This run uses the IHP SG13G2 PDK with a modified .lib file. The gates' delay, capacitance and power values were changed, so the results differ from those of the original IHP SG13G2. The other PDK files (.lef, .gds, wire RC) are unchanged.

$ cat config.mk
export PLATFORM = ihp-sg13g2
export DESIGN_NAME = pll_reset_sequencer_flat
export DESIGN_NICKNAME = d
export VERILOG_FILES = /design/src/rtl/pll_reset_seq_pkg.sv /design/src/rtl/pll_reset_sequencer_if.sv /design/src/rtl/sync_nff.sv /design/src/rtl/pll_reset_sequencer.sv /design/src/flat_wrapper.sv
export SDC_FILE = /design/constraint.sdc
export NUM_CORES = 1
export LEC_CHECK = 0
export BUFFER_PORTS_ARGS = -buffer_cell sg13g2_buf_2
export CAP_MARGIN = 20
export CORE_AREA = 20 20 83 86
export DETAILED_ROUTE_END_ITERATION = 6
export DIE_AREA = 0 0 103 106
export GPL_TIMING_DRIVEN = 0
export LIB_FILES = /design/modified/sg13g2_stdcell_typ_1p20V_25C.lib
export PLACE_DENSITY = 0.57
export SETUP_SLACK_MARGIN = 0.3
export SYNTH_ARGS = -nofsm -noshare
export SYNTH_HDL_FRONTEND = slang
export SYNTH_HIERARCHICAL = 1
export SYNTH_SLANG_ARGS = --single-unit
$ cat constraint.sdc
create_clock -name clock -period 2.4 [get_ports clock]
set_input_delay 0.36 -clock clock [delete_from_list [all_inputs] [get_ports clock]]
set_output_delay 0.36 -clock clock [all_outputs]
set_load 0.03 [all_outputs]
$ cat src/rtl/pll_reset_seq_pkg.sv
// Shared types and sizing helpers for the PLL reset sequencer.
package pll_reset_seq_pkg;

    typedef enum logic [1:0] {
        WAIT_LOCK  = 2'd0,
        DEBOUNCE   = 2'd1,
        STAGGER_ST = 2'd2,
        RUN        = 2'd3
    } seq_state_t;

    localparam int LOSS_CNT_W = 8;

    // Counter must hold the larger of the two terminal counts.
    function automatic int cnt_width(input int debounce, input int stagger);
        int max_cnt;
        max_cnt = (debounce > stagger) ? debounce : stagger;
        return $clog2(max_cnt + 1);
    endfunction

endpackage

$ cat src/rtl/pll_reset_sequencer_if.sv
// Lock input and staged reset outputs between the PLL wrapper side and design tops.
interface pll_reset_sequencer_if;
    import pll_reset_seq_pkg::*;

    logic                  pll_lock;
    logic                  rst_core_n;
    logic                  rst_periph_n;
    logic                  ready;
    logic                  lock_lost;
    logic [LOSS_CNT_W-1:0] lock_loss_count;

    modport master (
        input  pll_lock,
        output rst_core_n,
        output rst_periph_n,
        output ready,
        output lock_lost,
        output lock_loss_count
    );

    modport slave (
        output pll_lock,
        input  rst_core_n,
        input  rst_periph_n,
        input  ready,
        input  lock_lost,
        input  lock_loss_count
    );

endinterface

$ cat src/rtl/sync_nff.sv
// N-stage single-bit synchronizer, asynchronously cleared to 0.
module sync_nff #(
    parameter int N = 2
) (
    input  logic clock,
    input  logic reset_n,
    input  logic d,
    output logic q
);

    logic [N-1:0] stages;

    // NOTE: sequential state is always written with non-blocking assignments so every flop samples pre-edge values.
    always_ff @(posedge clock or negedge reset_n) begin
        if (!reset_n) begin
            stages <= '0;
        end else begin
            stages <= {stages[N-2:0], d};
        end
    end

    assign q = stages[N-1];

endmodule

$ cat src/rtl/pll_reset_sequencer.sv
// Turns raw PLL lock into staged core/peripheral resets and a ready flag.
// Define PLL_RESET_SEQ_LOSS_COUNT_EN to build the saturating lock-loss counter.
module pll_reset_sequencer
    import pll_reset_seq_pkg::*;
#(
    parameter int SYNC_STAGES   = 2,
    parameter int LOCK_DEBOUNCE = 1024,
    parameter int STAGGER       = 16
) (
    input  logic                  clock,
    input  logic                  reset_n,
    pll_reset_sequencer_if.master seq
);

    localparam int CW = cnt_width(LOCK_DEBOUNCE, STAGGER);
    // Terminal values are one less than the lengths: the edge that reaches them also leaves the state.
    localparam logic [CW-1:0] DEB_TRIG = CW'(LOCK_DEBOUNCE - 1);
    localparam logic [CW-1:0] STG_TRIG = CW'(STAGGER - 1);

    logic          lock_s;
    seq_state_t    state_q, state_d;
    logic [CW-1:0] cnt_q, cnt_d;
    logic          loss;

    sync_nff #(.N(SYNC_STAGES)) u_lock_sync (
        .clock   (clock),
        .reset_n (reset_n),
        .d       (seq.pll_lock),
        .q       (lock_s)
    );

    // NOTE: every always_comb output gets a default first, so no path can infer a latch.
    always_comb begin
        state_d = state_q;
        cnt_d   = cnt_q;
        loss    = 1'b0;
        case (state_q)
            WAIT_LOCK: begin
                if (lock_s) begin
                    state_d = DEBOUNCE;
                    cnt_d   = CW'(1);
                end
            end
            DEBOUNCE: begin
                if (!lock_s) begin
                    state_d = WAIT_LOCK;
                    cnt_d   = '0;
                end else if (cnt_q >= DEB_TRIG) begin
                    state_d = STAGGER_ST;
                    cnt_d   = '0;
                end else begin
                    cnt_d = cnt_q + CW'(1);
                end
            end
            STAGGER_ST: begin
                if (!lock_s) begin
                    state_d = WAIT_LOCK;
                    cnt_d   = '0;
                    loss    = 1'b1;
                end else if (cnt_q >= STG_TRIG) begin
                    state_d = RUN;
                    cnt_d   = '0;
                end else begin
                    cnt_d = cnt_q + CW'(1);
                end
            end
            RUN: begin
                if (!lock_s) begin
                    state_d = WAIT_LOCK;
                    cnt_d   = '0;
                    loss    = 1'b1;
                end
            end
            default: begin
                state_d = WAIT_LOCK;
                cnt_d   = '0;
            end
        endcase
    end

    // Outputs are decoded from the next state so they change on the same edge as the state.
    always_ff @(posedge clock or negedge reset_n) begin
        if (!reset_n) begin
            state_q          <= WAIT_LOCK;
            cnt_q            <= '0;
            seq.rst_core_n   <= 1'b0;
            seq.rst_periph_n <= 1'b0;
            seq.ready        <= 1'b0;
            seq.lock_lost    <= 1'b0;
        end else begin
            state_q          <= state_d;
            cnt_q            <= cnt_d;
            seq.rst_core_n   <= (state_d == STAGGER_ST) || (state_d == RUN);
            seq.rst_periph_n <= (state_d == RUN);
            seq.ready        <= (state_d == RUN);
            seq.lock_lost    <= loss;
        end
    end

`ifdef PLL_RESET_SEQ_LOSS_COUNT_EN
    logic [LOSS_CNT_W-1:0] loss_cnt_q;

    always_ff @(posedge clock or negedge reset_n) begin
        if (!reset_n) begin
            loss_cnt_q <= '0;
        end else if (loss && (loss_cnt_q != '1)) begin
            loss_cnt_q <= loss_cnt_q + LOSS_CNT_W'(1);
        end
    end

    assign seq.lock_loss_count = loss_cnt_q;
`else
    assign seq.lock_loss_count = '0;
`endif

endmodule
$ cat src/flat_wrapper.sv
// flat-port wrapper written by rule: the top's interface ports become plain ports
module pll_reset_sequencer_flat import pll_reset_seq_pkg::*;
#(
    parameter int SYNC_STAGES   = 2,
    parameter int LOCK_DEBOUNCE = 1024,
    parameter int STAGGER       = 16
)
  (clock, reset_n, seq_pll_lock, seq_rst_core_n, seq_rst_periph_n, seq_ready, seq_lock_lost, seq_lock_loss_count);
  pll_reset_sequencer_if seq_i ();
  input  logic clock;
  input  logic reset_n;
  input wire logic [$bits(seq_i.pll_lock)-1:0] seq_pll_lock;
  output wire logic [$bits(seq_i.rst_core_n)-1:0] seq_rst_core_n;
  output wire logic [$bits(seq_i.rst_periph_n)-1:0] seq_rst_periph_n;
  output wire logic [$bits(seq_i.ready)-1:0] seq_ready;
  output wire logic [$bits(seq_i.lock_lost)-1:0] seq_lock_lost;
  output wire logic [$bits(seq_i.lock_loss_count)-1:0] seq_lock_loss_count;
  assign seq_i.pll_lock = seq_pll_lock;
  assign seq_rst_core_n = seq_i.rst_core_n;
  assign seq_rst_periph_n = seq_i.rst_periph_n;
  assign seq_ready = seq_i.ready;
  assign seq_lock_lost = seq_i.lock_lost;
  assign seq_lock_loss_count = seq_i.lock_loss_count;
  pll_reset_sequencer #(.SYNC_STAGES(SYNC_STAGES), .LOCK_DEBOUNCE(LOCK_DEBOUNCE), .STAGGER(STAGGER)) u_core (.clock(clock), .reset_n(reset_n), .seq(seq_i));
endmodule
$ cat ihp-sg13g2_excerpts/config.mk
# From ihp-sg13g2/config.mk (excerpt)
# The design's config.mk overrides what is set with ?=.
export DONT_USE_CELLS += \
sg13g2_lgcp_1 \
sg13g2_sighold \
sg13g2_slgcp_1 \
sg13g2_dfrbp_2
export IO_PLACER_V ?= Metal2
export IO_PLACER_H ?= Metal3
export CORE_MARGIN ?= 17.5
export PLACE_DENSITY ?= 0.65
export MIN_ROUTING_LAYER    ?= Metal2
export MAX_ROUTING_LAYER    ?= Metal5
$ cat ihp-sg13g2_excerpts/tech.lef
# From ihp-sg13g2/lef/sg13g2_tech.lef (excerpt)
LAYER Metal1
  TYPE ROUTING ;
  DIRECTION HORIZONTAL ;
  PITCH 0.42 ;
  WIDTH 0.16 ;
END Metal1
LAYER Metal2
  TYPE ROUTING ;
  DIRECTION VERTICAL ;
  PITCH 0.48 ;
  WIDTH 0.20 ;
END Metal2
LAYER Metal3
  TYPE ROUTING ;
  DIRECTION HORIZONTAL ;
  PITCH 0.42 ;
  WIDTH 0.20 ;
END Metal3
LAYER Metal4
  TYPE ROUTING ;
  DIRECTION VERTICAL ;
  PITCH 0.48 ;
  WIDTH 0.20 ;
END Metal4
LAYER Metal5
  TYPE ROUTING ;
  DIRECTION HORIZONTAL ;
  PITCH 0.42 ;
  WIDTH 0.20 ;
END Metal5
# From ihp-sg13g2/lef/sg13g2_stdcell.lef (excerpt)
SITE CoreSite
  CLASS CORE ;
  SIZE 0.48 BY 3.78 ;
END CoreSite
$ cat ihp-sg13g2_excerpts/setRC.tcl
# From ihp-sg13g2/setRC.tcl (excerpt)
# Resistance in kohm and capacitance in pF, per um of wire. Final timing uses extracted values instead.
set_layer_rc -layer Metal2 -resistance 2.53519E-03 -capacitance 1.69121E-04
set_layer_rc -layer Metal3 -resistance 1.54329E-03 -capacitance 1.82832E-04
set_layer_rc -layer Metal4 -resistance 6.31424E-04 -capacitance 1.66454E-04
set_layer_rc -layer Metal5 -resistance 6.84051E-04 -capacitance 8.57431E-05
set_wire_rc -signal -resistance 2.07259E-03 -capacitance 1.73072E-04
set_wire_rc -clock -resistance 2.48603E-03 -capacitance 1.44812E-04
$ cat ihp-sg13g2_excerpts/modified/cells.lib
/* modified .lib: these are not the original PDK's values */
/* Excerpt of the modified library that the flow read. Cells: for some kinds of gate, the type with
   the most instances after synthesis (run 1). It also covers part of the worst setup path after
   synthesis (run 1). Delay tables are given for some arcs of that path, cut to the rows and columns
   near its slews and loads. Further tables are examples, with their first few index points only.
   Everything else is left out. */
/* /design/modified/sg13g2_stdcell_typ_1p20V_25C.lib (modified) */
library (sg13g2_stdcell_typ_1p20V_25C) {
  delay_model : table_lookup;
  capacitive_load_unit (1,pf);
  leakage_power_unit : "1pW";
  time_unit : "1ns";
  voltage_unit : "1V";
  nom_voltage : 1.2;
  power_lut_template (POWER_7x7ds1) {
    variable_1 : input_transition_time;
    variable_2 : total_output_net_capacitance;
  }
  lu_table_template (TIMING_DELAY_7x7ds1) {
    variable_1 : input_net_transition;
    variable_2 : total_output_net_capacitance;
  }
  power_lut_template (passive_POWER_7x1ds1) {
    variable_1 : input_transition_time;
  }
  cell (sg13g2_a21oi_1) {
    area : 9.072;
    cell_leakage_power : 220.941;
    pin (Y) {
      direction : "output";
      function : "!((A1*A2)+B1)";
      timing () {
        related_pin : "A1";
        timing_sense : negative_unate;
        timing_type : combinational;
        cell_rise (TIMING_DELAY_7x7ds1) {
          index_1 ("0.0186, 0.0966");
          index_2 ("0.001, 0.0234");
          values ( \
            "0.0661434, 0.251971", \
            "0.102433, 0.297738" \
          );
        }
      }
    }
    pin (A1) {
      direction : "input";
      capacitance : 0.00235086;
    }
    pin (A2) {
      direction : "input";
      capacitance : 0.0023786;
    }
    pin (B1) {
      direction : "input";
      capacitance : 0.00224507;
    }
  }
  cell (sg13g2_and3_1) {
    area : 12.7008;
    cell_leakage_power : 175.994;
    pin (X) {
      direction : "output";
      function : "(A*B*C)";
      timing () {
        related_pin : "A";
        timing_sense : positive_unate;
        timing_type : combinational;
        cell_rise (TIMING_DELAY_7x7ds1) {
          index_1 ("0.0186, 0.0966, 0.174");
          index_2 ("0.001, 0.0234");
          values ( \
            "0.156427, 0.287984", \
            "0.211758, 0.344203", \
            "0.252037, 0.387153" \
          );
        }
      }
    }
    pin (A) {
      direction : "input";
      capacitance : 0.00233286;
    }
    pin (B) {
      direction : "input";
      capacitance : 0.00231326;
    }
    pin (C) {
      direction : "input";
      capacitance : 0.00232068;
    }
  }
  cell (sg13g2_buf_1) {
    area : 7.2576;
    cell_leakage_power : 131.277;
    pin (X) {
      direction : "output";
      function : "A";
      timing () {
        related_pin : "A";
        timing_sense : positive_unate;
        timing_type : combinational;
        cell_rise (TIMING_DELAY_7x7ds1) {
          index_1 ("0.0186, 0.0966, 0.174");
          index_2 ("0.001, 0.0234");
          values ( \
            "0.0700783, 0.162594", \
            "0.116994, 0.210411", \
            "0.146341, 0.240798" \
          );
        }
      }
      internal_power () {
        related_pin : "A";
        rise_power (POWER_7x7ds1) {
          index_1 ("0.0186, 0.0966, 0.174");
          index_2 ("0.001, 0.0234, 0.039");
          values ( \
            "0.00548584, 0.00587944, 0.00586933", \
            "0.00522533, 0.00554795, 0.00562167", \
            "0.0052618, 0.00549847, 0.00550674" \
          );
        }
      }
    }
    pin (A) {
      direction : "input";
      capacitance : 0.00221812;
    }
  }
  cell (sg13g2_dfrbpq_1) {
    area : 48.9888;
    cell_leakage_power : 617.724;
    pin (Q) {
      direction : "output";
      function : "IQ";
      timing () {
        related_pin : "CLK";
        timing_sense : non_unate;
        timing_type : rising_edge;
        cell_rise (TIMING_DELAY_7x7ds1) {
          index_1 ("0.0186, 0.0966");
          index_2 ("0.001, 0.0234, 0.039");
          values ( \
            "0.287614, 0.407663, 0.487364", \
            "0.356745, 0.477852, 0.557767" \
          );
        }
      }
    }
    pin (CLK) {
      direction : "input";
      capacitance : 0.00207726;
      internal_power () {
        rise_power (passive_POWER_7x1ds1) {
          index_1 ("0.0186, 0.0966, 0.174");
          values ( \
            "0.0102735, 0.00991427, 0.00993882" \
          );
        }
      }
    }
    pin (D) {
      direction : "input";
      capacitance : 0.00106471;
    }
    pin (RESET_B) {
      direction : "input";
      capacitance : 0.00381499;
    }
    ff (IQ,IQN) {
      clear : "RESET_B'";
      clocked_on : "CLK";
      next_state : "D";
    }
  }
  cell (sg13g2_inv_1) {
    area : 5.4432;
    cell_leakage_power : 122.226;
    pin (Y) {
      direction : "output";
      function : "!(A)";
      timing () {
        related_pin : "A";
        timing_sense : negative_unate;
        timing_type : combinational;
        cell_rise (TIMING_DELAY_7x7ds1) {
          index_1 ("0.0186, 0.0966, 0.174");
          index_2 ("0.001, 0.0234");
          values ( \
            "0.0324922, 0.134137", \
            "0.0629368, 0.201259", \
            "0.0781457, 0.254427" \
          );
        }
      }
    }
    pin (A) {
      direction : "input";
      capacitance : 0.00252336;
    }
  }
  cell (sg13g2_nand3_1) {
    area : 9.072;
    cell_leakage_power : 111.597;
    pin (Y) {
      direction : "output";
      function : "!(A*B*C)";
    }
    pin (A) {
      direction : "input";
      capacitance : 0.002563;
    }
    pin (B) {
      direction : "input";
      capacitance : 0.00267845;
    }
    pin (C) {
      direction : "input";
      capacitance : 0.00265146;
    }
  }
  cell (sg13g2_nand4_1) {
    area : 10.8864;
    pin (Y) {
      direction : "output";
      function : "!(A*B*C*D)";
      timing () {
        related_pin : "D";
        timing_sense : negative_unate;
        timing_type : combinational;
        cell_fall (TIMING_DELAY_7x7ds1) {
          index_1 ("0.174, 0.3294, 0.6408");
          index_2 ("0.001, 0.0234, 0.039");
          values ( \
            "0.188485, 0.46702, 0.650957", \
            "0.22721, 0.527482, 0.716045", \
            "0.279575, 0.629342, 0.830825" \
          );
        }
      }
    }
    pin (A) {
      direction : "input";
      capacitance : 0.00255522;
    }
    pin (B) {
      direction : "input";
      capacitance : 0.0026792;
    }
    pin (C) {
      direction : "input";
      capacitance : 0.00269587;
    }
    pin (D) {
      direction : "input";
      capacitance : 0.00266941;
    }
  }
  cell (sg13g2_nor2_1) {
    area : 7.2576;
    cell_leakage_power : 112.776;
    pin (Y) {
      direction : "output";
      function : "!(A+B)";
      timing () {
        related_pin : "A";
        timing_sense : negative_unate;
        timing_type : combinational;
        cell_fall (TIMING_DELAY_7x7ds1) {
          index_1 ("0.174, 0.3294, 0.6408, 1.263");
          index_2 ("0.001, 0.0234, 0.039");
          values ( \
            "0.130365, 0.310944, 0.39602", \
            "0.169914, 0.415618, 0.523953", \
            "0.223295, 0.569543, 0.716907", \
            "0.291307, 0.784335, 0.994139" \
          );
        }
      }
    }
    pin (A) {
      direction : "input";
      capacitance : 0.00322312;
    }
    pin (B) {
      direction : "input";
      capacitance : 0.0030942;
    }
  }
  cell (sg13g2_o21ai_1) {
    area : 9.072;
    cell_leakage_power : 172.23;
    pin (Y) {
      direction : "output";
      function : "!((A1+A2)*B1)";
      timing () {
        related_pin : "A1";
        timing_sense : negative_unate;
        timing_type : combinational;
        cell_rise (TIMING_DELAY_7x7ds1) {
          index_1 ("0.0186, 0.0966");
          index_2 ("0.001, 0.0234, 0.039");
          values ( \
            "0.125662, 0.420419, 0.62225", \
            "0.179255, 0.48134, 0.683703" \
          );
        }
      }
      internal_power () {
        related_pin : "B1";
        rise_power (POWER_7x7ds1) {
          index_1 ("0.0186, 0.0966");
          index_2 ("0.001, 0.0234");
          values ( \
            "0.00117378, 0.00152972", \
            "0.00106748, 0.00136613" \
          );
        }
      }
    }
    pin (A1) {
      direction : "input";
      capacitance : 0.00279839;
    }
    pin (A2) {
      direction : "input";
      capacitance : 0.0027727;
    }
    pin (B1) {
      direction : "input";
      capacitance : 0.00266399;
    }
  }
  cell (sg13g2_or3_1) {
    area : 12.7008;
    cell_leakage_power : 207.269;
    pin (X) {
      direction : "output";
      function : "(A+B+C)";
      timing () {
        related_pin : "B";
        timing_sense : positive_unate;
        timing_type : combinational;
        cell_fall (TIMING_DELAY_7x7ds1) {
          index_1 ("0.0966, 0.174, 0.3294, 0.6408");
          index_2 ("0.001, 0.0234, 0.039");
          values ( \
            "0.207842, 0.307931, 0.358799", \
            "0.235635, 0.337828, 0.389032", \
            "0.278164, 0.384782, 0.436655", \
            "0.33687, 0.452509, 0.506029" \
          );
        }
      }
    }
    pin (A) {
      direction : "input";
      capacitance : 0.0018419;
    }
    pin (B) {
      direction : "input";
      capacitance : 0.00179462;
    }
    pin (C) {
      direction : "input";
      capacitance : 0.00170619;
    }
  }
  cell (sg13g2_tielo) {
    area : 7.2576;
    cell_leakage_power : 56.691;
    pin (L_LO) {
      direction : "output";
      function : "0";
    }
  }
  cell (sg13g2_xor2_1) {
    area : 14.5152;
    cell_leakage_power : 190.362;
    pin (X) {
      direction : "output";
      function : "(A^B)";
      timing () {
        related_pin : "A";
        timing_sense : non_unate;
        timing_type : combinational;
        cell_rise (TIMING_DELAY_7x7ds1) {
          index_1 ("0.0186, 0.0966, 0.174");
          index_2 ("0.001, 0.0234");
          values ( \
            "0.0616625, 0.2002", \
            "0.0917066, 0.234955", \
            "0.110093, 0.264212" \
          );
        }
      }
    }
    pin (A) {
      direction : "input";
      capacitance : 0.00545801;
    }
    pin (B) {
      direction : "input";
      capacitance : 0.00487883;
    }
  }
}
(results with the modified .lib)
== Cells and area after synthesis (run 1), for the excerpt's cell types ==
Instances and area
  dfrbpq_1: number 16, area of all instances 783.8 sq um
  buf_1: number 13, area of all instances 94.3 sq um
  o21ai_1: number 10, area of all instances 90.7 sq um
  a21oi_1: number 8, area of all instances 72.6 sq um
  nand3_1: number 6, area of all instances 54.4 sq um
  nand4_1: number 5, area of all instances 54.4 sq um
  nor2_1: number 5, area of all instances 36.3 sq um
  xor2_1: number 4, area of all instances 58.1 sq um
  or3_1: number 4, area of all instances 50.8 sq um
  and3_1: number 3, area of all instances 38.1 sq um
  inv_1: number 3, area of all instances 16.3 sq um
  tielo: number 1, area of all instances 7.3 sq um
  other types (8): number 18, area of all instances 175.9 sq um
  total: number 96, area of all instances 1533.1 sq um

== Slew, load and delay along the worst setup path after synthesis (run 1) ==
No wires, ideal clock.
Launch
  kind: reg2reg
  clock arrival at the launching flip-flop: 0.0000 ns
Arcs
  dfrbpq_1: timing arc CLK to Q, edge in and out rise to rise, input slew 0.0000 ns, output load 0.0246 pF, cell delay 0.3971 ns
  nand4_1: timing arc D to Y, edge in and out rise to fall, input slew 0.1986 ns, output load 0.0114 pF, cell delay 0.3254 ns
  or3_1: timing arc B to X, edge in and out fall to fall, input slew 0.2489 ns, output load 0.0080 pF, cell delay 0.2885 ns
  o21ai_1: timing arc A1 to Y, edge in and out fall to rise, input slew 0.0743 ns, output load 0.0171 pF, cell delay 0.3793 ns
  nor2_1: timing arc A to Y, edge in and out rise to fall, input slew 0.3854 ns, output load 0.0011 pF, cell delay 0.1804 ns
At the end point
  arrival time: 1.5706 ns
  required time: 2.1075 ns
  path slack: 0.5369 ns

(results with the modified .lib)
==> results of run 1 <==
## power by group through the flow
stage               sequential [uW]  clock [uW]  combinational (uW)
floorplan                       353           0                21.9
global placement                354           0                28.4
detailed placement              351           0                34.7
CTS                             345        92.3                35.9
global route                    345         101                41.4
finish                          345        88.3                36.9
## cell usage in the layout, fill, tap and decap left out
cell type	instances
sg13g2_nand3_1	6
sg13g2_nand3b_1	1
sg13g2_and3_1	3
sg13g2_buf_1	21
sg13g2_nand4_1	5
sg13g2_buf_2	14
sg13g2_or3_1	4
sg13g2_nor3_1	4
sg13g2_nand2_1	5
sg13g2_a22oi_1	2
sg13g2_a21oi_1	8
sg13g2_nor2_1	5
sg13g2_dfrbpq_1	16
sg13g2_tielo	8
sg13g2_nor4_1	2
sg13g2_nand2b_1	1
sg13g2_xor2_1	4
sg13g2_or3_2	2
sg13g2_o21ai_1	10
sg13g2_and2_1	1
sg13g2_inv_1	3
## repair_timing
| action | 4_1_cts | 5_1_grt |
|---|---|---|
| setup buffers | 1 | 4 |
| pin swaps | 1 | 3 |
| resized for setup | 0 | 1 |
| setup endpoints to repair | 7 | 8 |
## final timing paths
check	to	slack, ps	depth (start not counted)
setup / recovery	u_core/cnt_q[8]	450	6
hold / removal	u_core/u_lock_sync/stages[0]	210	1
setup reg to reg	u_core/cnt_q[8]	450	6
hold reg to reg	u_core/u_lock_sync/stages[1]	380	0
max in group asynchronous	u_core/cnt_q[9]	1210	3
min in group asynchronous	u_core/state_q[0]	370	1
## cell type report
type                    instances  area share [%]
flip-flops and latches         16            44.3
multi-input cells              63            35.7
repair buffers                 17            7.79
plain buffers                  13            5.44
tie cells                       8            3.28
clock buffers                   5            2.56
inverters                       3           0.923
## logic make-up after synthesis
logic type      after synthesis  synth area share, %
flops                        16                 51.1
buf+inv                      16                 7.22
xor+xnor                      4                 3.79
other cells                   1                0.473
compound gates               20                 12.1
simple gates                 39                 25.3
## metrics by stage
stage / utilization [%] / worst slack, ps / std cells / instance area (um^2) / hold slack (ps)
final: 46.9 / 450 / 125 / 1770 / 211
after global routing: 46.9 / 283 / 125 / 1770 / 181
after CTS: 46.0 / 391 / 121 / 1740 / 201
after detailed placement: 44.6 / 29.9 / 115 / 1680 / 349
after global placement: 43.4 / 49.8 / 109 / 1640 / 348
after floorplan: - / 537 / 103 / 1580 / 343
## flip-flops by register name, indices dropped and copies added (netlist names)
| name | flops |
|---|---|
| u_core/cnt_q | 10 |
| u_core/seq.lock_lost | 1 |
| u_core/seq.ready | 1 |
| u_core/seq.rst_core_n | 1 |
| u_core/state_q | 1 |
| u_core/u_lock_sync/stages | 2 |
## routing by layer
metal   global-route usage [%]  part of all wire [%]  vias up
Metal5                       0                     0        -
Metal2                    9.79                    54      322
Metal1                       -                     -      397
Metal4                       0                   1.8        0
Metal3                    6.19                    44       13
==> metrics.txt, run 1 <==
# TYPE chip_impl_metric gauge
chip_impl_metric{name="post-dp-hpwl",unit="um"} 2080
chip_impl_metric{name="drive_gt1_share",unit="%"} 12.8
chip_impl_metric{name="p_int",unit="uW"} 392
chip_impl_metric{name="htree_levels",unit=""} 2
chip_impl_metric{name="syn-cell-area",unit="um^2"} 1530
chip_impl_metric{name="die_wd",unit="um"} 103
chip_impl_info{name="grt_setup_unrepaired",value="false"} 1
chip_impl_info{name="clock_tree_from_tritoncts",value="done"} 1
chip_impl_metric{name="fmax",unit="MHz"} 513
chip_impl_metric{name="grt_pass1_wl",unit="um"} 4350
chip_impl_metric{name="synthDominantCellAreaShare",unit="%"} 51.1
chip_impl_metric{name="cts.reportedPaths.clkPinSlew",unit="ps"} 60
chip_impl_metric{name="remaining_drc_errors",unit=""} 0
chip_impl_metric{name="drt_first_pass_iters",unit=""} 4
chip_impl_metric{name="drv_fanout",unit=""} 0
chip_impl_metric{name="final-setup-viol-count",unit=""} 0
chip_impl_metric{name="global_route_total_usage_across_every_layer",unit="%"} 3.86
chip_impl_metric{name="power.share.combinational",unit="%"} 7.8
chip_impl_metric{name="vias",unit=""} 732
chip_impl_metric{name="worst_ep_required_time",unit="ps"} 2390
chip_impl_metric{name="clock_tree.buffer_depth",unit=""} 2
chip_impl_metric{name="start_util",unit="%"} 40.6
chip_impl_metric{name="port_buffers",unit=""} 6
chip_impl_info{name="run_status",value="finished, final reports clean"} 1
chip_impl_metric{name="wirelength",unit="um"} 2780
chip_impl_metric{name="power.leakage",unit="uW"} 0.132
chip_impl_metric{name="yosys_register_bits",unit=""} 16
chip_impl_metric{name="yosys_warnings",unit=""} 5
chip_impl_info{name="path_class",value="reg -> reg"} 1
chip_impl_metric{name="detailroute.wirelength.metal4",unit="um"} 49
chip_impl_metric{name="p_clk_share",unit="%"} 18.8
chip_impl_metric{name="drt.antenna.violating_nets",unit=""} 0
chip_impl_metric{name="total_power",unit="uW"} 470
chip_impl_info{name="crit_path_cell_trace",value="buf_1 > nand4_1 > buf_1 > nor4_1 > a21oi_1 > o21ai_1"} 1
chip_impl_metric{name="multi_input_comb_area",unit="um^2"} 631
chip_impl_metric{name="power.net_switching",unit="uW"} 78.8
chip_impl_info{name="critPathSlowestCell",value="sg13g2_dfrbpq_1"} 1
chip_impl_metric{name="slew_violations",unit=""} 0
chip_impl_info{name="reg2reg_from",value="u_core/cnt_q[0]"} 1
chip_impl_metric{name="global_route.overflow_total",unit=""} 0
chip_impl_metric{name="layout_min_cycle_time",unit="ps"} 1950
chip_impl_metric{name="endpoint_arrival_time_on_the_critical_path",unit="ps"} 1940
chip_impl_metric{name="design.core.area",unit="um^2"} 3770
chip_impl_metric{name="wire_per_inst",unit="um"} 22.3
chip_impl_metric{name="gp_congestion",unit=""} 0.513
chip_impl_metric{name="power_per_cell_area",unit="nW/um^2"} 266
chip_impl_metric{name="die-area",unit="um^2"} 10900
chip_impl_info{name="ys_top_cells_by_area",value="sg13g2_dfrbpq_1 (51%), sg13g2_buf_1 (6.2%), sg13g2_o21ai_1 (5.9%), sg13g2_a21oi_1 (4.7%), sg13g2_xor2_1 (3.8%)"} 1
chip_impl_metric{name="area_growth_syn_to_layout",unit="%"} 15.4
chip_impl_metric{name="metal3RoutedLength",unit="um"} 1220
chip_impl_info{name="cell_type_contributing_the_most_total_cell_area_after_synthesis",value="sg13g2_dfrbpq_1"} 1
chip_impl_metric{name="timing_worst_slew_pin_value",unit="ps"} 311
chip_impl_metric{name="number_of_antenna_violations_at_the_first_check_in_global_routing",unit=""} 0
chip_impl_metric{name="tap_cells",unit=""} 0
chip_impl_info{name="hold_start",value="seq_pll_lock"} 1
chip_impl_info{name="min_path_type",value="in -> reg"} 1
chip_impl_metric{name="final-seq-area",unit="um^2"} 784
chip_impl_info{name="post-synth-top-count-cell",value="sg13g2_dfrbpq_1"} 1
chip_impl_metric{name="grt_pass1_vias",unit=""} 699
chip_impl_metric{name="synth_cells",unit=""} 96
chip_impl_info{name="cell_chosen_for_the_clock_root",value="sg13g2_buf_2"} 1
chip_impl_metric{name="synth.lib_cells_used.distinct",unit=""} 20
chip_impl_metric{name="post_drt_via_cell_ratio",unit=""} 5.86
chip_impl_metric{name="maxCapViolCount",unit=""} 0
chip_impl_metric{name="antenna_cells",unit=""} 0
chip_impl_metric{name="dieHeight",unit="um"} 106
chip_impl_metric{name="critical_path.max_stage_delay",unit="ps"} 350
chip_impl_metric{name="maximum_number_of_pins_on_one_net_before_global_route_repair",unit=""} 9
chip_impl_metric{name="detail_route.iter0.violations",unit=""} 42
chip_impl_metric{name="max_slew_margin",unit="%"} 87.6
chip_impl_metric{name="period_utilisation_layout",unit="%"} 81.2
chip_impl_info{name="setup.worst_path.start_class",value="flip-flop"} 1
chip_impl_metric{name="report.final.hold_viol_count",unit=""} 0
chip_impl_metric{name="synth_area_per_cell",unit="um^2"} 16.0
chip_impl_metric{name="metal2Wirelength",unit="um"} 1510
chip_impl_metric{name="clock-skew-final",unit="ps"} 3.88
chip_impl_metric{name="clock_sinks",unit=""} 16
chip_impl_info{name="timing.critical_path.mode_cell",value="sg13g2_buf_1"} 1
chip_impl_metric{name="rows",unit=""} 16
chip_impl_metric{name="power_switching_share",unit="%"} 16.7
chip_impl_metric{name="ir_worst_vdd",unit="uV"} 1780
chip_impl_metric{name="cts_hold_buf",unit=""} 0
chip_impl_info{name="synth_top_cells_by_count",value="sg13g2_dfrbpq_1 (16), sg13g2_buf_1 (13), sg13g2_o21ai_1 (10)"} 1
chip_impl_info{name="startpoint",value="u_core/cnt_q[0]"} 1
chip_impl_metric{name="io_pins",unit=""} 15
chip_impl_metric{name="critPathMaxFanout",unit=""} 8
chip_impl_metric{name="worst-path-buf-inv",unit=""} 2
chip_impl_metric{name="cts_made_buffers",unit=""} 5
chip_impl_metric{name="insertion_delay_to_the_later_sink_of_the_worst_skew_pair",unit="ps"} 270
chip_impl_metric{name="layout.nets",unit=""} 130
chip_impl_info{name="endpoint_kind",value="flip-flop"} 1
chip_impl_metric{name="filler_cell_count",unit=""} 238
chip_impl_metric{name="synth_seq_area_share",unit="%"} 51.1
chip_impl_metric{name="fin_setup_tns",unit="ps"} 0
chip_impl_info{name="synth_top_flop_cell",value="sg13g2_dfrbpq_1"} 1
chip_impl_info{name="critPathTopFamily",value="simple AND/OR/NAND/NOR gates"} 1
chip_impl_metric{name="seq_power_share",unit="%"} 73.4
Power figures use the tool's default switching activity.
==> inputs of run 2 (changes only) <==
ABC_AREA = 1   (was not set)
PLACE_DENSITY = 0.58   (was 0.57)
clock period = 1.9 ns   (was 2.4 ns; I/O delays follow)
(results with the modified .lib)
==> run 2 against run 1 <==
Against the previous run:
- final cell count increased by 29%
- cell area increased by 20%
- synthesized area increased by 1.4%
- worst hold slack got worse by 64 ps
- die area unchanged
- critical path type unchanged
- largest cell class unchanged
==> metrics.txt, run 2 <==
# TYPE chip_impl_metric gauge
chip_impl_metric{name="vias",unit=""} 778
chip_impl_metric{name="yosys_warnings",unit=""} 5
chip_impl_info{name="layout_common_cells",value="sg13g2_buf_1 (44), sg13g2_nand2_2 (16), sg13g2_inv_1 (12)"} 1
chip_impl_metric{name="endpoint_arrival_time_on_the_critical_path",unit="ps"} 1820
chip_impl_metric{name="maximum_number_of_pins_on_one_net_before_global_route_repair",unit=""} 9
chip_impl_info{name="cell_chosen_for_the_clock_root",value="sg13g2_buf_2"} 1
chip_impl_info{name="reg2reg_from",value="u_core/seq.rst_core_n"} 1
chip_impl_metric{name="post-dp-hpwl",unit="um"} 1870
chip_impl_info{name="grt_setup_unrepaired",value="true"} 1
chip_impl_metric{name="cts_hold_buf",unit=""} 0
chip_impl_metric{name="clock_sinks",unit=""} 16
chip_impl_metric{name="final_util",unit="%"} 56.1
chip_impl_metric{name="rows",unit=""} 16
chip_impl_info{name="setup.worst_path.start_class",value="flip-flop"} 1
chip_impl_metric{name="synth_seq_area_share",unit="%"} 50.4
chip_impl_metric{name="grt_pass1_vias",unit=""} 766
chip_impl_info{name="critPathSlowestCell",value="sg13g2_dfrbpq_2"} 1
chip_impl_metric{name="cts.reportedPaths.clkPinSlew",unit="ps"} 70
chip_impl_metric{name="largest_register_ffs",unit=""} 10
chip_impl_info{name="startpoint",value="u_core/seq.rst_core_n"} 1
chip_impl_info{name="synth_comb_area_leader",value="simple AND/OR/NAND/NOR gates"} 1
chip_impl_metric{name="gp_congestion",unit=""} 0.488
chip_impl_metric{name="drive_gt1_share",unit="%"} 35.4
chip_impl_metric{name="number_of_antenna_violations_at_the_first_check_in_global_routing",unit=""} 0
chip_impl_info{name="largest_registers",value="u_core/cnt_q: 10 flops, u_core/u_lock_sync/stages: 2 flops"} 1
chip_impl_metric{name="hold-worst-slack",unit="ps"} 147
chip_impl_info{name="endpoint_kind",value="flip-flop"} 1
chip_impl_metric{name="wire_per_inst",unit="um"} 18.1
chip_impl_metric{name="clock_tree.buffer_depth",unit=""} 2
chip_impl_metric{name="worst_ep_required_time",unit="ps"} 1950
chip_impl_metric{name="tap_cells",unit=""} 0
chip_impl_metric{name="yosys.area_share.xor_xnor",unit="%"} 2.80
chip_impl_metric{name="stdcell_count",unit=""} 161
chip_impl_info{name="synth_top_cells_by_count",value="sg13g2_dfrbpq_1 (16), sg13g2_nand2_1 (14), sg13g2_inv_1 (13)"} 1
chip_impl_metric{name="synth-simple-area-share",unit="%"} 24.6
chip_impl_metric{name="critPathMaxFanout",unit=""} 4
chip_impl_metric{name="post_drt_via_cell_ratio",unit=""} 4.83
chip_impl_metric{name="max_slew_margin",unit="%"} 87.1
chip_impl_info{name="synth_top_flop_cell",value="sg13g2_dfrbpq_1"} 1
chip_impl_info{name="hold_start",value="seq_pll_lock"} 1
chip_impl_info{name="post-synth-top-count-cell",value="sg13g2_dfrbpq_1"} 1
chip_impl_metric{name="drv_fanout",unit=""} 0
chip_impl_metric{name="remaining_drc_errors",unit=""} 0
chip_impl_metric{name="insertion_delay_to_the_later_sink_of_the_worst_skew_pair",unit="ps"} 270
chip_impl_metric{name="drt_first_pass_iters",unit=""} 4
chip_impl_metric{name="fmax",unit="MHz"} 566
chip_impl_metric{name="cts_made_buffers",unit=""} 5
chip_impl_metric{name="critical_path.max_stage_delay",unit="ps"} 390
chip_impl_metric{name="maxCapViolCount",unit=""} 0
chip_impl_metric{name="power_per_cell_area",unit="nW/um^2"} 296
chip_impl_metric{name="area_growth_syn_to_layout",unit="%"} 36.1
chip_impl_metric{name="synth_compound_area_share",unit="%"} 9.22
chip_impl_metric{name="placed_cells",unit=""} 122
chip_impl_info{name="cell_type_contributing_the_most_total_cell_area_after_synthesis",value="sg13g2_dfrbpq_1"} 1
chip_impl_metric{name="synthDominantCellAreaShare",unit="%"} 50.4
chip_impl_metric{name="wirelength",unit="um"} 2910
chip_impl_metric{name="grt_pass1_wl",unit="um"} 4180
chip_impl_info{name="run_status",value="finished, final reports clean"} 1
chip_impl_info{name="crit_path_cell_trace",value="nand2_2 > inv_4 > nand2_2 > o21ai_1 > inv_2 > buf_8 > nand3_1 > buf_1 > buf_1 > a21oi_2"} 1
chip_impl_info{name="ys_top_cells_by_area",value="sg13g2_dfrbpq_1 (50%), sg13g2_nand2_2 (7.0%), sg13g2_nand2_1 (6.5%), sg13g2_inv_1 (4.6%), sg13g2_buf_1 (4.2%)"} 1
chip_impl_metric{name="start_util",unit="%"} 41.2
chip_impl_metric{name="synth_area_per_cell",unit="um^2"} 14.7
chip_impl_metric{name="die_wd",unit="um"} 103
chip_impl_metric{name="report.final.hold_viol_count",unit=""} 0
chip_impl_metric{name="yosys_register_bits",unit=""} 16
chip_impl_metric{name="layout_min_cycle_time",unit="ps"} 1770
chip_impl_metric{name="ir_worst_vdd",unit="uV"} 1760
chip_impl_info{name="path_class",value="reg -> reg"} 1
chip_impl_metric{name="die-area",unit="um^2"} 10900
chip_impl_metric{name="dieHeight",unit="um"} 106
chip_impl_metric{name="drt.antenna.violating_nets",unit=""} 0
chip_impl_metric{name="slew_violations",unit=""} 0
chip_impl_metric{name="port_buffers",unit=""} 6
chip_impl_metric{name="clock-skew-final",unit="ps"} 9.89
chip_impl_metric{name="htree_levels",unit=""} 2
chip_impl_metric{name="filler_cell_count",unit=""} 222
chip_impl_info{name="clock_tree_from_tritoncts",value="done"} 1
chip_impl_metric{name="io_pins",unit=""} 15
chip_impl_metric{name="design.core.area",unit="um^2"} 3770
chip_impl_metric{name="global_route_total_usage_across_every_layer",unit="%"} 3.65
chip_impl_metric{name="power.leakage",unit="uW"} 0.120
chip_impl_info{name="regMostFlops",value="u_core/cnt_q"} 1
chip_impl_metric{name="timing_worst_slew_pin_value",unit="ps"} 323
chip_impl_metric{name="synth.lib_cells_used.distinct",unit=""} 20
chip_impl_metric{name="detail_route.iter0.violations",unit=""} 55
chip_impl_info{name="min_path_type",value="in -> reg"} 1
chip_impl_metric{name="synth_cells",unit=""} 106
chip_impl_metric{name="antenna_cells",unit=""} 0
chip_impl_metric{name="synth.mux.area_fraction",unit="%"} 0
chip_impl_info{name="layout_commonest_cell",value="sg13g2_buf_1"} 1
chip_impl_metric{name="global_route.overflow_total",unit=""} 0
chip_impl_metric{name="final-setup-viol-count",unit=""} 0
chip_impl_metric{name="syn-cell-area",unit="um^2"} 1550
chip_impl_metric{name="layout.nets",unit=""} 163
chip_impl_metric{name="period_utilisation_layout",unit="%"} 93.0
run 2: cell count changes after synthesis, moves of 6 or more:
cell / delta
sg13g2_inv_2: +6
sg13g2_nand2_1: +9
sg13g2_inv_1: +10
sg13g2_nand2_2: +10
sg13g2_o21ai_1: -6
run 2: cell type report:
class | count | area (um^2) | share of cell area (%)
Clock buffer | 8 | 67.1 | 3.17
Tie cell | 8 | 58.1 | 2.74
Sequential cell | 16 | 802 | 37.9
Timing Repair Buffer | 40 | 356 | 16.8
Inverter | 19 | 123 | 5.83
Buffer | 10 | 88.9 | 4.20
Multi-Input combinational cell | 60 | 621 | 29.3
run 2: worst max-delay path: cells and delay by family (launching register included):
| kind | cells | cell delay (ps) |
|---|---|---|
| compound gates | 2 | 260 |
| buf+inv | 5 | 580 |
| flops | 1 | 390 |
| simple gates | 3 | 320 |
run 2: what timing repair did:
item	CTS	global route
endpoints found under the setup margin	12	13
setup buffers	15	16
gates resized for setup	15	11
hold endpoints to repair	0	0
pin swaps	5	13
run 2: logic make-up after synthesis:
logic type / count (synthesis)
AOI/OAI and AO/OA: 14
xor gates and xnor gates: 3
buffers and inverters: 29
DFF: 16
other: 1
and+or+nand+nor: 43
run 2: path summary, 6_finish.rpt:
path | endpoint | slack, ps | depth (start not counted)
worst max-delay path | u_core/cnt_q[6] | 130 | 10
worst min-delay path | u_core/u_lock_sync/stages[0] | 150 | 1
worst max register to register | u_core/cnt_q[6] | 130 | 10
worst min register to register | u_core/u_lock_sync/stages[1] | 380 | 0
max in group asynchronous | u_core/u_lock_sync/stages[0] | 810 | 3
min in group asynchronous | u_core/seq.lock_lost | 300 | 1
run 2: routing by layer:
metal	vias up	global-route usage, %	wire length (um)
Metal3	21	5.92	1150
Metal4	0	0	96
Metal2	326	9.15	1670
Metal5	-	0	0
Metal1	431	-	-
run 2: report_power, final:
group | internal (uW) | switching [uW]
clock | 66.1 | 69.2
sequential | 429 | 3.16
combinational | 23.0 | 34.9
total | 518 | 107
run 2: through the flow:
step           TNS (ps)  setup WS, ps  total power [uW]  cell area [um^2]
3_3_place_gp          0          30.3               476              1680
4_1_cts               0           120               621              1950
3_5_place_dp       -958          -208               478              1700
6_report              0           132               626              2120
5_1_grt            -249         -73.9               650              2120
2_1_floorplan         0           255               468              1630
==> inputs of run 3 (changes only) <==
PLACE_DENSITY = 0.6   (was 0.58)
SYNTH_HIERARCHICAL = not set   (was 1)
(results with the modified .lib)
==> run 3 against run 2 <==
Against the previous run:
- clock-buffer cell count unchanged
- die area unchanged
- non-clock buffer count shrank 9
- clock power is 4% lower
- setup slack gained 47 ps
- combinational power shrank 4.5%
- critical path type unchanged
- flip-flop and latch count is the same
- worst hold slack worse by 4.2 ps
- critical path depth is 2 lower
- first-iteration DRC count is 49% higher
==> metrics.txt, run 3 <==
# TYPE chip_impl_metric gauge
chip_impl_info{name="synth_top_cells_by_count",value="sg13g2_nand2_1 (20), sg13g2_dfrbpq_1 (16), sg13g2_inv_1 (15)"} 1
chip_impl_info{name="run_status",value="finished, final reports clean"} 1
chip_impl_metric{name="endpoint_arrival_time_on_the_critical_path",unit="ps"} 1760
chip_impl_info{name="critPathTopFamily",value="buffers and inverters"} 1
chip_impl_metric{name="ir_worst_vdd",unit="uV"} 3300
chip_impl_metric{name="vias",unit=""} 769
chip_impl_metric{name="antenna_cells",unit=""} 0
chip_impl_info{name="hold_start",value="seq_pll_lock"} 1
chip_impl_metric{name="gp_congestion",unit=""} 0.476
chip_impl_metric{name="drt_first_pass_iters",unit=""} 4
chip_impl_info{name="ys_top_cells_by_area",value="sg13g2_dfrbpq_1 (48%), sg13g2_nand2_1 (9.0%), sg13g2_nand2_2 (6.0%), sg13g2_inv_1 (5.0%), sg13g2_buf_1 (4.0%)"} 1
chip_impl_metric{name="synth.lib_cells_used.distinct",unit=""} 25
chip_impl_info{name="path_class",value="reg -> reg"} 1
chip_impl_info{name="clock_tree_from_tritoncts",value="done"} 1
chip_impl_metric{name="metal3_usage",unit="%"} 6.06
chip_impl_metric{name="power_per_cell_area",unit="nW/um^2"} 298
chip_impl_metric{name="insertion_delay_to_the_later_sink_of_the_worst_skew_pair",unit="ps"} 260
chip_impl_metric{name="synth_seq_area_share",unit="%"} 48.4
chip_impl_metric{name="grt_pass1_vias",unit=""} 764
chip_impl_metric{name="filler_cell_count",unit=""} 224
chip_impl_info{name="synth_top_flop_cell",value="sg13g2_dfrbpq_1"} 1
chip_impl_metric{name="wirelength",unit="um"} 2860
chip_impl_metric{name="port_buffers",unit=""} 6
chip_impl_metric{name="layout.nets",unit=""} 160
chip_impl_info{name="cell_type_contributing_the_most_total_cell_area_after_synthesis",value="sg13g2_dfrbpq_1"} 1
chip_impl_metric{name="largest_register_ffs",unit=""} 10
chip_impl_metric{name="metal2_usage",unit="%"} 11.3
chip_impl_metric{name="synthDominantCellAreaShare",unit="%"} 48.4
chip_impl_info{name="setup.worst_path.start_class",value="flip-flop"} 1
chip_impl_metric{name="syn-cell-area",unit="um^2"} 1620
chip_impl_metric{name="max_slew_margin",unit="%"} 89.2
chip_impl_metric{name="dieHeight",unit="um"} 106
chip_impl_metric{name="wire_per_inst",unit="um"} 18.1
chip_impl_metric{name="clock-skew-final",unit="ps"} 10.1
chip_impl_metric{name="final-setup-viol-count",unit=""} 0
chip_impl_info{name="critPathSlowestCell",value="sg13g2_dfrbpq_2"} 1
chip_impl_metric{name="power.leakage",unit="uW"} 0.122
chip_impl_metric{name="final_util",unit="%"} 55.0
chip_impl_metric{name="drv_fanout",unit=""} 0
chip_impl_metric{name="die_wd",unit="um"} 103
chip_impl_metric{name="number_of_antenna_violations_at_the_first_check_in_global_routing",unit=""} 0
chip_impl_metric{name="drive_gt1_share",unit="%"} 33.5
chip_impl_metric{name="synth_area_per_cell",unit="um^2"} 14.5
chip_impl_metric{name="htree_levels",unit=""} 2
chip_impl_metric{name="io_pins",unit=""} 15
chip_impl_info{name="layout_common_cells",value="sg13g2_buf_1 (34), sg13g2_nand2_1 (16), sg13g2_inv_1 (15)"} 1
chip_impl_metric{name="report.final.hold_viol_count",unit=""} 0
chip_impl_info{name="largest_registers",value="u_core.cnt_q: 10 flops, u_core.u_lock_sync.stages: 2 flops"} 1
chip_impl_metric{name="start_util",unit="%"} 42.9
chip_impl_metric{name="hold-path-cell-count",unit=""} 1
chip_impl_metric{name="cts_hold_buf",unit=""} 0
chip_impl_metric{name="global_route_total_usage_across_every_layer",unit="%"} 4.14
chip_impl_metric{name="maxCapViolCount",unit=""} 0
chip_impl_metric{name="cts.reportedPaths.clkPinSlew",unit="ps"} 70
chip_impl_metric{name="post-route-cell-area",unit="um^2"} 2080
chip_impl_metric{name="drt.antenna.violating_nets",unit=""} 0
chip_impl_metric{name="cts_made_buffers",unit=""} 5
chip_impl_metric{name="worst_ep_required_time",unit="ps"} 1940
chip_impl_metric{name="critical_path.max_stage_delay",unit="ps"} 380
chip_impl_metric{name="rows",unit=""} 16
chip_impl_metric{name="dpl-instance-area",unit="um^2"} 1750
chip_impl_info{name="startpoint",value="u_core.seq.rst_core_n"} 1
chip_impl_metric{name="critPathMaxFanout",unit=""} 8
chip_impl_metric{name="yosys_register_bits",unit=""} 16
chip_impl_info{name="regMostFlops",value="u_core.cnt_q"} 1
chip_impl_metric{name="design.core.area",unit="um^2"} 3770
chip_impl_info{name="endpoint_kind",value="flip-flop"} 1
chip_impl_info{name="cell_chosen_for_the_clock_root",value="sg13g2_buf_2"} 1
chip_impl_metric{name="clock_sinks",unit=""} 16
chip_impl_metric{name="maximum_number_of_pins_on_one_net_before_global_route_repair",unit=""} 9
chip_impl_metric{name="area_growth_syn_to_layout",unit="%"} 28.2
chip_impl_info{name="globalRoute.busiestLayer",value="Metal2"} 1
chip_impl_metric{name="global_route.overflow_total",unit=""} 0
chip_impl_info{name="post-synth-top-count-cell",value="sg13g2_nand2_1"} 1
chip_impl_metric{name="die-area",unit="um^2"} 10900
chip_impl_metric{name="period_utilisation_layout",unit="%"} 90.6
chip_impl_metric{name="timing_worst_slew_pin_value",unit="ps"} 271
chip_impl_metric{name="remaining_drc_errors",unit=""} 0
chip_impl_metric{name="grt_pass1_wl",unit="um"} 4710
chip_impl_metric{name="post_drt_via_cell_ratio",unit=""} 4.87
chip_impl_metric{name="clock_tree.buffer_depth",unit=""} 2
chip_impl_info{name="reg2reg_from",value="u_core.seq.rst_core_n"} 1
chip_impl_metric{name="layout_min_cycle_time",unit="ps"} 1720
chip_impl_metric{name="reg2regPathDepth",unit=""} 8
chip_impl_metric{name="yosys_warnings",unit=""} 1
chip_impl_metric{name="tap_cells",unit=""} 0
chip_impl_info{name="layout_commonest_cell",value="sg13g2_buf_1"} 1
chip_impl_metric{name="worst-path-buf-inv",unit=""} 3
chip_impl_info{name="grt_setup_unrepaired",value="true"} 1
chip_impl_metric{name="detail_route.iter0.violations",unit=""} 82
chip_impl_metric{name="fmax",unit="MHz"} 581
chip_impl_metric{name="synth_cells",unit=""} 112
chip_impl_metric{name="slew_violations",unit=""} 0
chip_impl_info{name="crit_path_cell_trace",value="nand2b_2 > o21ai_1 > inv_2 > buf_8 > buf_16 > nand3_1 > nand2_2 > a21oi_2"} 1
chip_impl_metric{name="post-dp-hpwl",unit="um"} 1930
chip_impl_info{name="min_path_type",value="in -> reg"} 1
chip_impl_metric{name="cp_num_cells",unit=""} 8
chip_impl_metric{name="globalRoutemetal4Util",unit="%"} 0
-- run 3: cell count changes after synthesis, sizes merged, moves of 2 or more --
cell,before,now
xnor2,0,2
and2,3,1
nand2,24,29
nand2b,1,3
-- run 3: worst paths after layout --
kind                                                endpoint  slack (ps)
max in group asynchronous            u_core.seq.rst_periph_n        1190
min in group asynchronous                    u_core.cnt_q[4]         650
worst max-delay path                         u_core.cnt_q[5]         180
worst min register to register  u_core.u_lock_sync.stages[1]         380
worst max register to register               u_core.cnt_q[5]         180
worst min-delay path            u_core.u_lock_sync.stages[0]         140
-- run 3: kinds of logic (layout without fill, tap and decap cells) --
family                 count (synthesis)  count (layout)  share of synthesized area (%)
AND/OR/NAND/NOR                       48              48                           26.0
XOR/XNOR                               4               4                           3.58
AO/OA/AOI/OAI                         13              13                           8.17
buffers and inverters                 30              69                           13.4
flip-flops                            16              16                           48.4
other                                  1               8                          0.448
-- run 3: final cells by class --
type	instances	area (um^2)	share of cell area, %
multi-input combinational	65	650	31.3
buffer	10	88.9	4.28
clock buffer	8	67.1	3.23
tie	8	58.1	2.79
sequential	16	804	38.7
inverter	20	132	6.38
timing repair buffer	31	278	13.4
-- run 3: stage by stage --
step                      total power, uW  setup TNS [ps]  cells  hold WS [ps]  setup slack, ps
after floorplan                       468               0    119           343              277
after global placement                477               0    125           346              105
after detailed placement              479            -755    128           349             -168
after CTS                             619               0    150           132              189
after global routing                  644               0    158          95.0             55.8
final                                 618               0    158           143              179
-- run 3: what timing repair did --
action                                  in CTS  in global routing
pin swaps                                   10                  8
resized for setup                           16                 10
setup buffers                               14                  8
endpoints found under the setup margin      12                 12
endpoints found under the hold margin        0                  0
-- run 3: routing by layer --
metal	vias to the layer above	routed length [um]
Metal2	325	1580
Metal1	426	-
Metal4	0	100
Metal5	-	0
Metal3	18	1180
-- run 3: power by group --
group | internal [uW] | switching [uW]
registers | 430 | 3.80
logic | 21.1 | 34.3
clock network | 66.1 | 63.4
total | 517 | 102
